## config.mk

```make
export PLATFORM = ihp-sg13g2
export DESIGN_NAME = round_judge
export DESIGN_NICKNAME = d
export VERILOG_FILES = /design/src/rtl/round_judge_pkg.sv /design/src/rtl/round_judge_btn_sync.sv /design/src/rtl/round_judge.sv
export SDC_FILE = /design/constraint.sdc
export NUM_CORES = 1
export LEC_CHECK = 0
export BUFFER_PORTS_ARGS = -buffer_cell sg13g2_buf_4
export CAP_MARGIN = 20
export CORE_MARGIN = 20
export CORE_UTILIZATION = 45
export CTS_BUF_LIST = sg13g2_buf_4 sg13g2_buf_8 sg13g2_buf_16
export DETAILED_ROUTE_END_ITERATION = 6
export PLACE_DENSITY = 0.71
export SKIP_CTS_REPAIR_TIMING = 1
export SLEW_MARGIN = 10
export SYNTH_ARGS = -nofsm -noshare
export SYNTH_HDL_FRONTEND = slang
export SYNTH_HIERARCHICAL = 1
export SYNTH_SLANG_ARGS = --single-unit
```

## constraint.sdc

```tcl
create_clock -name clk -period 1.5 [get_ports clk]
set_input_delay 0.15 -clock clk [delete_from_list [all_inputs] [get_ports clk]]
set_output_delay 0.15 -clock clk [all_outputs]
set_load 0.1 [all_outputs]
```

## src/rtl/round_judge_pkg.sv

```systemverilog
`timescale 1ns/1ps
// Shared definitions for the round judge: FSM state encoding and LFSR constants.
package round_judge_pkg;

   typedef enum logic [2:0] {
      ST_IDLE   = 3'd0,
      ST_ARM    = 3'd1,
      ST_LIGHT  = 3'd2,
      ST_REPORT = 3'd3,
      ST_HOLD   = 3'd4
   } judge_state_e;

   // Seed loaded on reset, and feedback taps for x^8+x^6+x^5+x^4+1.
   localparam logic [7:0] LFSR_SEED = 8'hA5;
   localparam logic [7:0] LFSR_TAPS = 8'hB8;

   // One Fibonacci step: shift left, feed the XOR of the tapped bits into bit 0.
   function automatic logic [7:0] lfsr_step(input logic [7:0] v);
      return {v[6:0], ^(v & LFSR_TAPS)};
   endfunction

endpackage

```

## src/rtl/round_judge_btn_sync.sv

```systemverilog
`timescale 1ns/1ps
// Two-flop synchroniser for one raw pushbutton, plus a registered rising-edge pulse.
module round_judge_btn_sync (
   input  logic clk,
   input  logic rst,
   input  logic pb,
   output logic s2,
   output logic rise
);

   logic s1_q, s1_d;
   logic s2_q, s2_d;
   logic prev_q, prev_d;
   logic rise_q, rise_d;

   // Next values of the synchroniser chain and the edge detector.
   always_comb begin
      s1_d   = pb;
      s2_d   = s1_q;
      prev_d = s2_q;
      rise_d = s2_q & ~prev_q;
   end

   // Synchroniser and edge flops, cleared by the active-low synchronous reset.
   always_ff @(posedge clk) begin
      if (!rst) begin
         s1_q   <= 1'b0;
         s2_q   <= 1'b0;
         prev_q <= 1'b0;
         rise_q <= 1'b0;
      end else begin
         s1_q   <= s1_d;
         s2_q   <= s2_d;
         prev_q <= prev_d;
         rise_q <= rise_d;
      end
   end

   assign s2   = s2_q;
   assign rise = rise_q;

endmodule

```

## src/rtl/round_judge.sv

```systemverilog
`timescale 1ns/1ps
// Round referee: random start-light delay, first-push detection, one winrnd pulse per round.
module round_judge
   import round_judge_pkg::*;
#(
   parameter logic [15:0] DELAY_MIN  = 16'd5000,
   parameter logic [7:0]  DELAY_MASK = 8'hFF,
   parameter logic [15:0] TIMEOUT    = 16'd40000,
   parameter logic [15:0] HOLD_CYC   = 16'd2000
) (
   input  logic clk,
   input  logic rst,
   input  logic pb_l,
   input  logic pb_r,
   input  logic game_over,
   output logic leds_on,
   output logic right,
   output logic winrnd
);

   logic s2_l, s2_r;
   logic rise_l, rise_r;
   logic tie, single;

   judge_state_e state_q, state_d;
   logic [15:0]  cnt_q, cnt_d;
   logic [7:0]   lfsr_q, lfsr_d;
   logic         leds_on_q, leds_on_d;
   logic         right_q, right_d;
   logic         winrnd_q, winrnd_d;

   round_judge_btn_sync u_sync_l (
      .clk  (clk),
      .rst  (rst),
      .pb   (pb_l),
      .s2   (s2_l),
      .rise (rise_l)
   );

   round_judge_btn_sync u_sync_r (
      .clk  (clk),
      .rst  (rst),
      .pb   (pb_r),
      .s2   (s2_r),
      .rise (rise_r)
   );

   assign tie    = rise_l & rise_r;
   assign single = rise_l ^ rise_r;

   // Next state, counter, LFSR and registered outputs; game_over overrides any push.
   always_comb begin
      state_d   = state_q;
      cnt_d     = cnt_q;
      lfsr_d    = lfsr_step(lfsr_q);
      leds_on_d = leds_on_q;
      right_d   = right_q;
      winrnd_d  = 1'b0;

      if (game_over) begin
         state_d   = ST_IDLE;
         leds_on_d = 1'b0;
      end else begin
         case (state_q)
            ST_IDLE: begin
               leds_on_d = 1'b0;
               // Wait for both buttons released so a held button cannot start a round.
               if (!s2_l && !s2_r) begin
                  state_d = ST_ARM;
                  cnt_d   = DELAY_MIN + {8'h00, lfsr_q & DELAY_MASK};
               end
            end
            ST_ARM: begin
               leds_on_d = 1'b0;
               cnt_d     = cnt_q - 16'd1;
               if (tie) begin
                  state_d = ST_IDLE;
               end else if (single) begin
                  state_d  = ST_REPORT;
                  winrnd_d = 1'b1;
                  right_d  = rise_r;
               end else if (cnt_q <= 16'd1) begin
                  state_d   = ST_LIGHT;
                  leds_on_d = 1'b1;
                  cnt_d     = TIMEOUT;
               end
            end
            ST_LIGHT: begin
               leds_on_d = 1'b1;
               cnt_d     = cnt_q - 16'd1;
               if (tie) begin
                  state_d   = ST_IDLE;
                  leds_on_d = 1'b0;
               end else if (single) begin
                  state_d  = ST_REPORT;
                  winrnd_d = 1'b1;
                  right_d  = rise_r;
               end else if (cnt_q <= 16'd1) begin
                  state_d   = ST_IDLE;
                  leds_on_d = 1'b0;
               end
            end
            ST_REPORT: begin
               leds_on_d = 1'b0;
               cnt_d     = HOLD_CYC;
               state_d   = ST_HOLD;
            end
            ST_HOLD: begin
               cnt_d = cnt_q - 16'd1;
               if (cnt_q <= 16'd1) begin
                  state_d = ST_IDLE;
               end
            end
            default: begin
               state_d   = ST_IDLE;
               leds_on_d = 1'b0;
            end
         endcase
      end
   end

   // State, counter, LFSR and output registers with active-low synchronous reset.
   always_ff @(posedge clk) begin
      if (!rst) begin
         state_q   <= ST_IDLE;
         cnt_q     <= '0;
         lfsr_q    <= LFSR_SEED;
         leds_on_q <= 1'b0;
         right_q   <= 1'b0;
         winrnd_q  <= 1'b0;
      end else begin
         state_q   <= state_d;
         cnt_q     <= cnt_d;
         lfsr_q    <= lfsr_d;
         leds_on_q <= leds_on_d;
         right_q   <= right_d;
         winrnd_q  <= winrnd_d;
      end
   end

   assign leds_on = leds_on_q;
   assign right   = right_q;
   assign winrnd  = winrnd_q;

endmodule

```

-- Yosys cells after proc, flatten, opt, wreduce, memory -nomap -nowiden
Index checks and enable logic that the tools add are counted.
Widths: inputs -> output; s select.
- register bits after elaboration: 38
- output and inout bits: 3
- logic and storage cells: 67
- mux-type cells: 21
- reductions and logical operators: 13
- order comparisons: 1
- bitwise logic cells: 10
- $add $sub $neg: 2
- equal/unequal tests: 6
- operators by type and width (cell ; count):
    $mux 16 ; 4
    $pmux 16 s4 ; 1
    $mux 3 ; 7
    $le 16x1->1 const B ; 1
    $sub 16x1->16 const B ; 1
    $pmux 3 s5 ; 1
    $add 13x8->14 const A ; 1
    $reduce_xor 8->1 ; 1
    $mux 1 ; 7
    $eq 3x2->1 const B ; 2
    $not 1->1 ; 6
    $reduce_or 2->1 ; 3
    $ne 4x4->1 const B ; 1
    $reduce_and 4->1 ; 1
    $reduce_bool 4->1 ; 1
    $reduce_or 4->1 ; 1
    $and 1x1->1 ; 3
    $eq 3x1->1 const B ; 1
    $eq 3x3->1 const B ; 1
    $logic_not 3->1 ; 1
    $pmux 1 s3 ; 1
    $reduce_and 3->1 ; 1
    $logic_not 1->1 ; 2
    $ne 2x2->1 const B ; 1
    other kinds (3) ; 3

-- Longest topological paths before layout
Gate-level depths: netlist (run 1).
- depth in word-level cells: 5
- gate-level depth with buffers: 7

-- Cells and area by module
Netlist (run 1), hierarchy kept.
- by module, submodules not included (module ; seq. area each (µm²) ; times used ; cells an instance ; area each (µm²)):
    round_judge ; 1469.7 ; 1 ; 240 ; 3510.5
    round_judge_btn_sync ; 196.0 ; 2 ; 9 ; 244.9

-- Worst setup path after synthesis (run 1)
No wires, ideal clock.
- kind: register -> register
- start: reg cnt_q[2]
- end: reg cnt_q[15]
- required time: 1.362 ns
- setup time: 0.138 ns
- stages on the path, launching flop included: 7
- data arrival time: 1.036 ns
- path slack: 0.325 ns
- clock period less this slack: 1.175 ns
- buffers on the path: 1
- cells stage by stage: dfrbpq_1 nor4_2 and4_1 buf_8 and3_2 o21ai_1 a221oi_1
- longest elaborated chain between the ends: 5
- elaborated cells on any way between the ends: 6
- those cells by class: 1 x add/sub; 1 x order compare; 4 x mux
- ends and longest elaborated chain (element ; line ; RTL):
    from (decl) ; round_judge.sv:26 ; logic [15:0] cnt_q, cnt_d;
    from (signal assigned) ; round_judge.sv:133 ; cnt_q <= cnt_d;
    $sub 16x1->16 or $le 16x1->1 (tied branches) ; -- ;
    $mux 16 ; round_judge.sv:82 ; end else if (cnt_q <= 16'd1) begin
    $mux 16 ; round_judge.sv:78 ; end else if (single) begin
    $mux 16 ; round_judge.sv:76 ; if (tie) begin
    $pmux 16 s4 * ; round_judge.sv:64 ; case (state_q)
Mark *: on every way between the ends. The rest lies on a longest branch, timed or not.
A chain may end at the register's enable or synchronous reset.

-- Worst setup path after layout (run 1)
- start: reg cnt_q[2]
- end: reg state_q[1]
- longest elaborated chain between the ends: 5
- elaborated cells on any way between the ends: 7
- those cells by class: 1 x order compare; 1 x eq/ne; 4 x mux; 1 x reduce/logical
- ends and longest elaborated chain (element ; line ; RTL):
    $le 16x1->1 * ; round_judge.sv:82, round_judge.sv:98, round_judge.sv:110 ;
    $mux 3 (3 in series) ; -- ;
    $pmux 3 s5 ; -- ;
    to (signal assigned) ; round_judge.sv:132 ; state_q <= state_d;
    to (decl) ; round_judge.sv:25 ; judge_state_e state_q, state_d;
Marked as above.

==> results of run 1 <==
==> routing by layer <==
| layer | track usage, % | vias up | part of all wire, % |
|---|---|---|---|
| Metal1 | - | 1049 | - |
| Metal2 | 15.0 | 907 | 52 |
| Metal3 | 9.41 | 47 | 44 |
| Metal4 | 0 | 0 | 3.3 |
| Metal5 | 0 | - | 0 |
==> power by group <==
| part | switching [mW] | internal, mW |
|---|---|---|
| clock network | 0.245 | 0.224 |
| logic | 0.222 | 0.149 |
| registers | 0.0505 | 1.45 |
==> final cells by class <==
cell class,instances,area [um2]
fillers,503,3950
multi-input cells,196,1960
flip-flops and latches,38,1860
repair buffers,32,287
tie cells,38,276
clock buffers,9,131
inverters,11,59.9
clock inverters,2,10.9
==> cells by family (layout without fill, tap and decap cells) <==
| group | count (synthesis) | after routing | synth area share [%] |
|---|---|---|---|
| buffers and inverters | 21 | 54 | 3.90 |
| AO/OA/AOI/OAI | 64 | 64 | 16.1 |
| flip-flops | 38 | 38 | 46.5 |
| other | 3 | 38 | 0.544 |
| multiplexers | 1 | 1 | 0.454 |
| XOR/XNOR | 8 | 8 | 2.90 |
| AND/OR/NAND/NOR | 123 | 123 | 29.5 |
==> path summary, 6_finish.rpt <==
| path | start | to | slack (ns) | cells after the start |
|---|---|---|---|---|
| worst max-delay path | cnt_q[2]$_SDFFE_PN0P_ | state_q[1]$_SDFFE_PP0P_ | 0.09 | 6 |
| worst min-delay path | pb_l | u_sync_l/s1_q$_SDFF_PN0_ | 0.07 | 2 |
| worst max register to register | cnt_q[2]$_SDFFE_PN0P_ | state_q[1]$_SDFFE_PP0P_ | 0.09 | 6 |
| worst min register to register | u_sync_r/prev_q$_SDFF_PN0_ | u_sync_r/rise$_SDFF_PN0_ | 0.24 | 1 |
==> cells in the final DEF (no fill, tap or decap), drive strengths merged <==
cell and instances:
a21o 1, a21oi 15, a221oi 8, a22oi 10
and2 24, and3 3, and4 3, buf 41
dfrbpq 38, inv 13, mux2 1, nand2 16
nand2b 8, nand3 8, nand4 4, nor2 15
nor2b 9, nor3 11, nor4 10, o21ai 30
or2 7, or3 3, or4 2, tiehi 38
xnor2 6, xor2 2
==> per-stage QoR <==
stage	worst slack, ns	cells	cell area, um2	hold WS [ns]
2_1_floorplan	0.325	293	4250	0.223
3_3_place_gp	0.199	315	4450	0.224
3_5_place_dp	0.152	315	4450	0.228
4_1_cts	0.144	326	4590	0.0644
5_1_grt	0.0196	326	4590	0.0495
6_report	0.0923	326	4590	0.0717
==> registers in the layout (all words and copies together) (netlist names) <==
| name | flops |
|---|---|
| cnt_q | 16 |
| lfsr_q | 8 |
| state_q | 3 |
| leds_on | 1 |
| right | 1 |
| u_sync_l/prev_q | 1 |
| u_sync_l/rise | 1 |
| u_sync_l/s1_q | 1 |
| u_sync_l/s2 | 1 |
| u_sync_r/prev_q | 1 |
| u_sync_r/rise | 1 |
| u_sync_r/s1_q | 1 |
| u_sync_r/s2 | 1 |
| winrnd | 1 |
==> worst register-to-register path: cells and delay by family (launching register included) <==
kind / cells / stage delay (ns)
AND/OR/NAND/NOR: 4 / 0.84
flip-flops: 1 / 0.23
AO/OA/AOI/OAI: 1 / 0.06
buffers and inverters: 1 / 0.15
==> impl.org, run 1 <==
** Run status
- The flow ran to the end, and the final reports show no timing, DRC or antenna violations.

** Clock tree
- The tree is rooted in a buf_4.
- H-tree levels :: 3
- Clock latency of the later-clocked register in the worst-skew pair :: 0.24 ns
- Post-CTS clock slew at the launch and capture registers of the worst setup and hold paths :: 0.05 ns
- TritonCTS built the clock tree.
- In this run the deepest clock path goes through 2 buffers.
- CTS sink cnt :: 38
- The number of clock buffers added by TritonCTS is 9.

** Worst setup path
- The number of buffers and inverters on the critical path is 1.
- Peak per-stage delay on the critical path :: 0.33 ns
- WS Path Type :: register to register
- Among cell families on the critical path, the largest total delay comes from simple AND/OR/NAND/NOR gates.
- Traced cell by cell, the critical path runs through nor4_2 -> and4_1 -> buf_1 -> nand2b_1 -> a22oi_1 -> nor4_1.
- At the worst endpoint, the required time is 1.60 ns.
- Critical path startpoint category :: register
- CP endpoint kind :: register
- On the critical path, the stage with the largest delay is an instance of and4_1.
- Arrival @ worst endpoint :: 1.51 ns
- Of all nets on the critical path, the largest fanout is 7.

** Synthesis
- The average instance in the mapped netlist occupies 15.5 um2.
- Counting instances in the post-synthesis netlist gives the leading cell types as 38 x dfrbpq_1, 30 x o21ai_1, 22 x and2_1.
- After synthesis the netlist holds a flip-flop and latch count of 38.
- Cell with the most instances after synthesis :: dfrbpq_1
- Cell area after synthesis :: 4000 um2
- The synthesized design devotes to its leading area cell type 46.5% of total area.
- Cell taking the most area after synthesis :: dfrbpq_1
- The number of different library cells used by synthesis comes to 34.
- In the post-synthesis netlist, the biggest area contributors are dfrbpq_1 47%, o21ai_1 6.8%, and2_1 5.0%.
- Most used flip-flop cell after synthesis :: dfrbpq_1
- During synthesis, Yosys emitted a total of 5 warnings.
- Cell count after synthesis :: 258
- Sequential elements use 46.5% of the synthesized area.

** STA
- Minimum period implied by the final worst setup slack :: 1.41 ns
- Between clock sinks in the finished design, the worst skew comes to 0.0152 ns.
- The hold violation total from the final report was 0.
- Fin. max-slew vios :: 0
- Highest clock rate :: 710 MHz
- For the pin with the worst max-slew slack, the measured transition is 0.294 ns.
- The number of max-fanout violations in the final report came to 0.
- Final setup TNS :: 0 ns
- Setup repair after global routing left no endpoint under its margin.
- Headroom to the max-slew limit :: 88.3%
- Setup violations remaining at the end of the flow were counted as 0.
- Final worst path period share :: 93.8%

** Drt
- Routed wire length per instance :: 22.5 um
- Remaining antenna violation count after routing :: 0
- Detailed-route vias per instance :: 6.14
- Metal4 layer wire length in the routed design :: 244 um
- The final layout contains routed wiring with a total length of 7.33 mm.
- WL Metal3 :: 3.24 mm
- Post-detailed-route DRC marker count :: 0
- Starting DRT DRC Count :: 112
- Total via count after detailed routing :: 2003
- In the final routing, the length of wire on Metal2 measures 3.85 mm.
- The pre-antenna-repair detailed-routing pass consisted of 4 iterations.

** Floorplan
- In this run the count of I/O pins placed on the die edge is 8.
- Number of tap cells added at floorplan :: 0
- In this run the core area contains 24 standard-cell rows.
- Die Height :: 134 um
- Area of the core :: 8530 um2
- Die footprint :: 18000 um2
- The initial utilization of the core area, before any placement, comes to 46.9%.
- The floorplan step set the die width to 134 um.

** Cells and area
- Share of layout cells above drive strength 1 :: 8.59%
- Area added between synthesis and finish :: 14.6%
- For this run, the share of the core covered by cells in the final layout is 53.7%.
- In the final design database the tool counted 331 nets.
- Ant. Diodes :: 0

** Pwr
- Maximum VDD drop :: 6230 uV
- Leakage power of the design :: 264 nW
- Power density over the cells :: 509 nW/um2
- The design draws 2.34 mW.

** Place
- Count of input and output buffers :: 7
- Placer Congestion :: 0.478
- Detailed Place HPWL :: 5.46 mm

** Global routing
- First-pass GRT wire length :: 11.9 mm
- The number of antenna violations at the first check in global routing came to 0.
- Overall global routing resource usage :: 5.94%
- The total overflow left after global routing is 0.
- The via count of the first global-routing pass is 2027.
- Pin count of the biggest net entering global routing :: 9

** Min path
- Hold WC Path Type :: primary input to register

** Run
- Max-capacitance violation count :: 0
Power figures use the tool's default switching activity.
==> run 2, diff against run 1 <==
--- a/config.mk
+++ b/config.mk
@@ -5,15 +5,16 @@
 export SDC_FILE = /design/constraint.sdc
 export NUM_CORES = 1
 export LEC_CHECK = 0
-export BUFFER_PORTS_ARGS = -buffer_cell sg13g2_buf_4
+export BUFFER_PORTS_ARGS = -buffer_cell sg13g2_buf_2
 export CAP_MARGIN = 20
 export CORE_MARGIN = 20
 export CORE_UTILIZATION = 45
 export CTS_BUF_LIST = sg13g2_buf_4 sg13g2_buf_8 sg13g2_buf_16
 export DETAILED_ROUTE_END_ITERATION = 6
+export GPL_ROUTABILITY_DRIVEN = 0
 export PLACE_DENSITY = 0.71
 export SKIP_CTS_REPAIR_TIMING = 1
-export SLEW_MARGIN = 10
+export SLEW_MARGIN = 5
 export SYNTH_ARGS = -nofsm -noshare
 export SYNTH_HDL_FRONTEND = slang
 export SYNTH_HIERARCHICAL = 1
==> run 2 against run 1 <==
  * Register-to-register slack improved by 0.07 ns
  * Non-clock buffer count fell by 1
  * Highest routed layer is now Metal5
  * Critical path depth did not move
  * Largest cell class unchanged
  * Cell count fell by 0.31%
  * First-iteration DRC count rose by 40%
  * Clock-buffer cell count did not move
  * Worst setup slack improved by 0.066 ns
  * Critical endpoint unchanged
  * Total power fell by 0.89%
  * Worst hold slack got worse by 0.00098 ns
==> impl.org, run 2 (same netlist as run 1, synthesis figures left out) <==
** Min path
- In this run the worst hold path is classified as primary input to register.

** Global routing
- Initial antenna violation count :: 0
- Overall global routing resource usage :: 6.01%
- Global routing finished with a remaining overflow of 0.
- First-pass GRT wire length :: 12.0 mm
- The via count of the first global-routing pass came to 2079.
- Pin count of the biggest net entering global routing :: 9

** Cells and area
- The register with the most flip-flops in the layout has 16 of them.
- Ant. Diodes :: 0
- Net count of the finished layout :: 330
- The area growth from synthesis to layout is 13.5%.
- Largest register by flop count :: cnt_q
- The top cell types in the final layout, fill and taps aside, are 38 x dfrbpq_1, 38 x tiehi, 30 x o21ai_1.
- In the final layout, the registers with the most flip-flops are cnt_q: 16 flops, lfsr_q: 8 flops, state_q: 3 flops.
- Cells with a size suffix above 1 make up 8.62% of the layout.

** STA
- Measured slew at the worst slew-check pin :: 0.343 ns
- Setup slack closes at 0.158 ns.
- Highest clock rate :: 745 MHz
- Number of max-fanout violations in the final report :: 0
- Final setup TNS :: 0 ns
- Final setup fails :: 0
- Fin. max-slew vios :: 0
- The hold violation total from the final report was 0.
- RSZ-0062 raised after global routing :: no
- Headroom to the max-slew limit :: 86.3%
- Minimum period implied by the final worst setup slack :: 1.34 ns
- Dividing the final minimum period by the clock period gives 89.5%.
- The clock arrives with 0.00660 ns of skew.

** Drt
- The pre-antenna-repair detailed-routing pass consisted of 4 iterations.
- The routed design has 7.32 mm of wire.
- Dividing the detail-routed wire length by the instance count gives 22.5 um.
- The routed layout has 2014 vias.
- In this run, the number of DRC markers left after iteration 0 of detailed routing was 157.
- In the final routing, the length of wire on Metal2 measures 3.70 mm.
- In this run the remaining antenna-violating nets after routing total 0.
- After detailed routing, the Metal4 layer carries 314 um of wire.
- In the routed layout, each cell is associated on average with a via count of 6.20.
- Post-detailed-route DRC marker count :: 0
- Summed over all nets, wire length on Metal3 after detailed routing comes to 3.27 mm.

** Run
- Max-capacitance violation count :: 0

** Place
- Prior to clock tree synthesis, the placed netlist has a worst setup slack of 0.193 ns.
- Once detailed placement completed, the half-perimeter wirelength came to 5.64 mm.
- Port buffering added 7 buffers.

** Floorplan
- Chip Width :: 134 um
- Number of tap cells added at floorplan :: 0
- The floorplan step set the die height to 134 um.
- Pin placement for this block handled 8 I/O pins.
- Area of the core :: 8530 um2
- The floorplan step defined a die boundary enclosing 18000 um2.
- Total number of placement rows :: 24
- Initial core utilization :: 46.9%

** Worst setup path
- The worst setup path is captured at a register.
- Required time of the worst setup path :: 1.58 ns
- At the worst endpoint, the arrival time is 1.43 ns.
- In this run the worst path has a maximum fanout of 8.
- Critical path startpoint category :: register
- WS Path Type :: register to register

** Pwr
- The worst-case IR drop observed on VDD is 2840 uV.
- Leakage power of the design :: 266 nW
- Power density over the cells :: 510 nW/um2

** Clock tree
- The H-tree was split into 3 levels.
- Number of CTS-inserted buffers :: 9
- Clock root buffer master :: buf_4
- CTS tree :: built
- The later pin in the worst-skew pair is clocked with a latency of 0.23 ns.
- The clock passes through at most 2 buffers.
- CTS saw 38 sinks.
- Clock-pin slew was measured on the worst setup and hold paths at 0.04 ns.

** Run status
- The flow ran to the end, and the final reports show no timing, DRC or antenna violations.
## run 2: changes by cell type in the layout (fill, tap and decap cells not counted)
cell   previous run  this run
buf_2             2         9
buf_1            23        22
buf_4            16         9
## run 2: layout make-up
class                           instances  area (um2)
Clock buffer                            9         131
Timing Repair Buffer                   31         241
Sequential cell                        38        1860
Clock inverter                          2        10.9
Fill cell                             492        3990
Inverter                               11        59.9
Tie cell                               38         276
Multi-Input combinational cell        196        1960
## run 2: power breakdown
group          switching, mW  internal [mW]
sequential            0.0502           1.45
combinational          0.221          0.146
clock                  0.229          0.223
## run 2: metrics by stage
step                power [mW]  instance area (um2)  hold slack (ns)  cells  util, %
floorplan                 1.78                 4250            0.223    293        -
global placement          1.86                 4400            0.224    314     51.6
detailed placement        1.87                 4400            0.226    314     51.6
CTS                       2.32                 4540           0.0624    325     53.2
global route              2.42                 4540           0.0519    325     53.2
finish                    2.32                 4540           0.0707    325     53.2
## run 2: worst paths after layout
path	end	cells after the start	slack (ns)	start
max	state_q[1]$_SDFFE_PP0P_	6	0.16	cnt_q[4]$_SDFFE_PN0P_
min	u_sync_l/s1_q$_SDFF_PN0_	2	0.07	pb_l
max reg2reg	state_q[1]$_SDFFE_PP0P_	6	0.16	cnt_q[4]$_SDFFE_PN0P_
min reg2reg	u_sync_l/rise$_SDFF_PN0_	1	0.24	u_sync_l/prev_q$_SDFF_PN0_
## run 2: per-layer routing
metal	global-route usage, %	share of wire, %
Metal2	14.8	51
Metal3	9.57	45
Metal4	0.372	4.3
Metal5	0	0.34
## run 2: critical path, stage by stage, from the launching register on
cell      delay, ns
dfrbpq_1       0.24
nor4_2         0.21
and4_1         0.26
buf_1          0.17
nand2b_1       0.10
a22oi_1        0.06
nor4_1         0.15
==> run 3, diff against run 2 <==
--- a/config.mk
+++ b/config.mk
@@ -7,6 +7,7 @@
 export LEC_CHECK = 0
 export BUFFER_PORTS_ARGS = -buffer_cell sg13g2_buf_2
 export CAP_MARGIN = 20
+export CORE_ASPECT_RATIO = 1.5
 export CORE_MARGIN = 20
 export CORE_UTILIZATION = 45
 export CTS_BUF_LIST = sg13g2_buf_4 sg13g2_buf_8 sg13g2_buf_16
==> run 3 against run 2 <==
  * Clock-buffer cell count stayed put
  * Utilization is 0.58 points higher
  * Non-clock buffer count is 2 lower
  * Largest power group unchanged
  * Highest routed layer unchanged
==> impl.org, run 3 (same netlist as run 1, synthesis figures left out) <==
** Global routing
- Overall global routing resource usage :: 6.02%
- Number of global-route vias before repair :: 2005
- Global routing finished with a remaining overflow of 0.
- The first global-routing pass estimated 12.1 mm of wire.
- Initial antenna violation count :: 0
- Entering global routing, the biggest net connects 9 pins.

** STA
- Number of max-fanout violations in the final report :: 0
- In this run the tightest slew margin relative to its limit is 87.2%.
- Fin. max-slew vios :: 0
- Final worst path period share :: 92.7%
- Measured slew at the worst slew-check pin :: 0.320 ns
- In the final timing run, aggregate negative setup slack is 0 ns.
- Clock skew :: 0.00327 ns
- Setup repair after global routing left no endpoint under its margin.
- Timing would allow up to 719 MHz.
- Final setup fails :: 0
- The worst path in the final design needs a cycle of 1.39 ns, including I/O delays and setup.
- The hold violation total from the final report is 0.
- After layout, the worst setup slack is 0.110 ns.
- Hold timing on the final database bottoms out at a slack of 0.0750 ns.

** Worst setup path
- Counting stages on the worst path, the most repeated cell is a21oi_1.
- The critical path goes through nor4_2 -> and4_1 -> a21oi_1 -> buf_1 -> a22oi_1 -> a21oi_1.
- Peak per-stage delay on the critical path :: 0.31 ns
- Among all stages on the critical path, the largest delay is contributed by and4_1.
- The setup check on the worst reg-to-reg path leaves a slack of 0.11 ns.
- WS Path Type :: register to register
- Number of cells on the worst reg-to-reg path :: 6
- CP max FO :: 8
- The worst setup path is launched from a register.
- Reg-to-reg critical path endpoint :: cnt_q[0]$_SDFFE_PN0P_
- For the worst setup path, the data required time is 1.60 ns.
- The startpoint identified for the worst register-to-register timing path is cnt_q[3]$_SDFFE_PN0P_.
- STA classifies the critical path endpoint as a register.
- At the worst endpoint, the arrival time is 1.49 ns.

** Place
- The number of placed instances, taps included, is 312.
- Cell area reported after detailed placement :: 4390 um2
- Detailed Place HPWL :: 5.79 mm
- Count of input and output buffers :: 7
- Post-placement worst setup slack :: 0.129 ns

** Floorplan
- Total number of placement rows :: 29
- Die Height :: 155 um
- Tap insertion was completed with 0 tapcells.
- In this run the standard cell core region covers 8420 um2.
- I/O pin count :: 8
- Initial core utilization :: 47.5%
- Die footprint :: 18200 um2
- Chip Width :: 117 um

** Drt
- WL Metal3 :: 2.79 mm
- The detailed router put a total of 3.95 mm of wire on Metal2.
- Total via count after detailed routing :: 2067
- In the routed layout, each cell is associated on average with a via count of 6.40.
- Remaining antenna violation count after routing :: 0
- Starting DRT DRC Count :: 164
- Post-detailed-route DRC marker count :: 0
- Routed wire length :: 7.38 mm
- Length of the first detailed-routing pass in iterations :: 4
- Routed wire length per instance :: 22.8 um
- Metal4 layer wire length in the routed design :: 608 um

** Run
- Max-capacitance violation count :: 0

** Cells and area
- The library cells used most frequently in the layout, excluding fill and tap cells, are 38 x dfrbpq_1, 38 x tiehi, 30 x o21ai_1.
- Cells fill 53.8% of the core in the end.
- The largest registers in the layout are cnt_q: 16 flops, lfsr_q: 8 flops, state_q: 3 flops.
- The finished layout holds 323 standard cells, fillers aside.
- Largest register FFs :: 16
- After the last flow step, the layout net total stands at 328.
- The repair_antennas step left the layout with diodes totalling 0.
- From synthesis to final layout, the design area changed by 13.2%.
- Share of layout cells above drive strength 1 :: 8.98%
- With fillers left out, the area of the finished cells amounts to 4530 um2.
- More flip-flops sit in one register than any other, and that register is cnt_q.

** Pwr
- VDD sags by at most 4390 uV.
- Total power for the finished layout comes to 2.31 mW.
- Proportion of total power due to net switching :: 21.3%
- Sequential cell fraction of total power :: 64.9%
- The share of total power dissipated in combinational logic is 15.9%.
- Proportion of power drawn by the clock network :: 19.2%
- Total net switching power :: 0.491 mW
- The internal portion of the total power is 1.81 mW.
- Leakage power of the design :: 258 nW
- Power spread over the standard cell area amounts to 509 nW/um2.

** Clock tree
- Counting along the longest clock path gives a buffer depth of 2.
- CTS sink cnt :: 38
- Post-CTS clock slew at the launch and capture registers of the worst setup and hold paths :: 0.04 ns
- Clock root buffer master :: buf_4
- H-tree levels :: 3
- At the later pin of the worst-skew pair, clock insertion delay measures 0.23 ns.
- Clock tree synthesis inserted a total of 9 buffers.
- TritonCTS built the clock tree.

** Min path
- Hold WC Path Type :: primary input to register
- Counting instances, the worst hold path has a depth of 2.
- The startpoint identified for the worst hold timing path is pb_l.
- Worst Hold Endpoint :: u_sync_l/s1_q$_SDFF_PN0_

** Run status
- The flow ran to the end, and the final reports show no timing, DRC or antenna violations.
==> run 3: cell count changes in the layout (fill, tap and decap cells not counted) <==
cell and delta:
buf_1 -3, buf_2 +1
==> run 3: how the worst max path moves through the flow <==
stage                          startpoint                endpoint  slack (ns)  cells after the start
detailed placement  cnt_q[3]$_SDFFE_PN0P_   cnt_q[4]$_SDFFE_PN0P_        0.13                      6
finish              cnt_q[3]$_SDFFE_PN0P_   cnt_q[0]$_SDFFE_PN0P_        0.11                      6
global placement    cnt_q[4]$_SDFFE_PN0P_  cnt_q[12]$_SDFFE_PN0P_        0.18                      6
global route        cnt_q[2]$_SDFFE_PN0P_   cnt_q[4]$_SDFFE_PN0P_        0.03                      6
floorplan           cnt_q[2]$_SDFFE_PN0P_  cnt_q[15]$_SDFFE_PN0P_        0.33                      6
CTS                 cnt_q[3]$_SDFFE_PN0P_   cnt_q[4]$_SDFFE_PN0P_        0.13                      6
==> run 3: area by class of cell <==
cell class / count / area (um2)
clock inverters: 2 / 10.9
tie cells: 38 / 276
inverters: 11 / 59.9
multi-input cells: 196 / 1960
clock buffers: 9 / 131
fillers: 493 / 3890
flip-flops and latches: 38 / 1860
repair buffers: 29 / 229
==> run 3: power by group through the flow <==
stage | logic (mW) | registers, mW | clock network, mW
floorplan | 0.286 | 1.50 | 0
global placement | 0.357 | 1.51 | 0
detailed placement | 0.359 | 1.51 | 0
CTS | 0.362 | 1.50 | 0.460
global route | 0.407 | 1.50 | 0.502
finish | 0.366 | 1.50 | 0.443
==> run 3: per-layer routing <==
metal	global-route usage [%]	part of all wire, %	up-vias
Metal4	0.264	8.2	3
Metal1	-	-	1044
Metal5	0	0.31	-
Metal2	17.2	54	926
Metal3	7.93	38	94
==> run 3: worst max-delay path: cells and delay by family (launching register included) <==
family | cells | cell delay (ns)
AO/OA/AOI/OAI | 3 | 0.32
buffers and inverters | 1 | 0.17
flip-flops | 1 | 0.23
AND/OR/NAND/NOR | 2 | 0.55
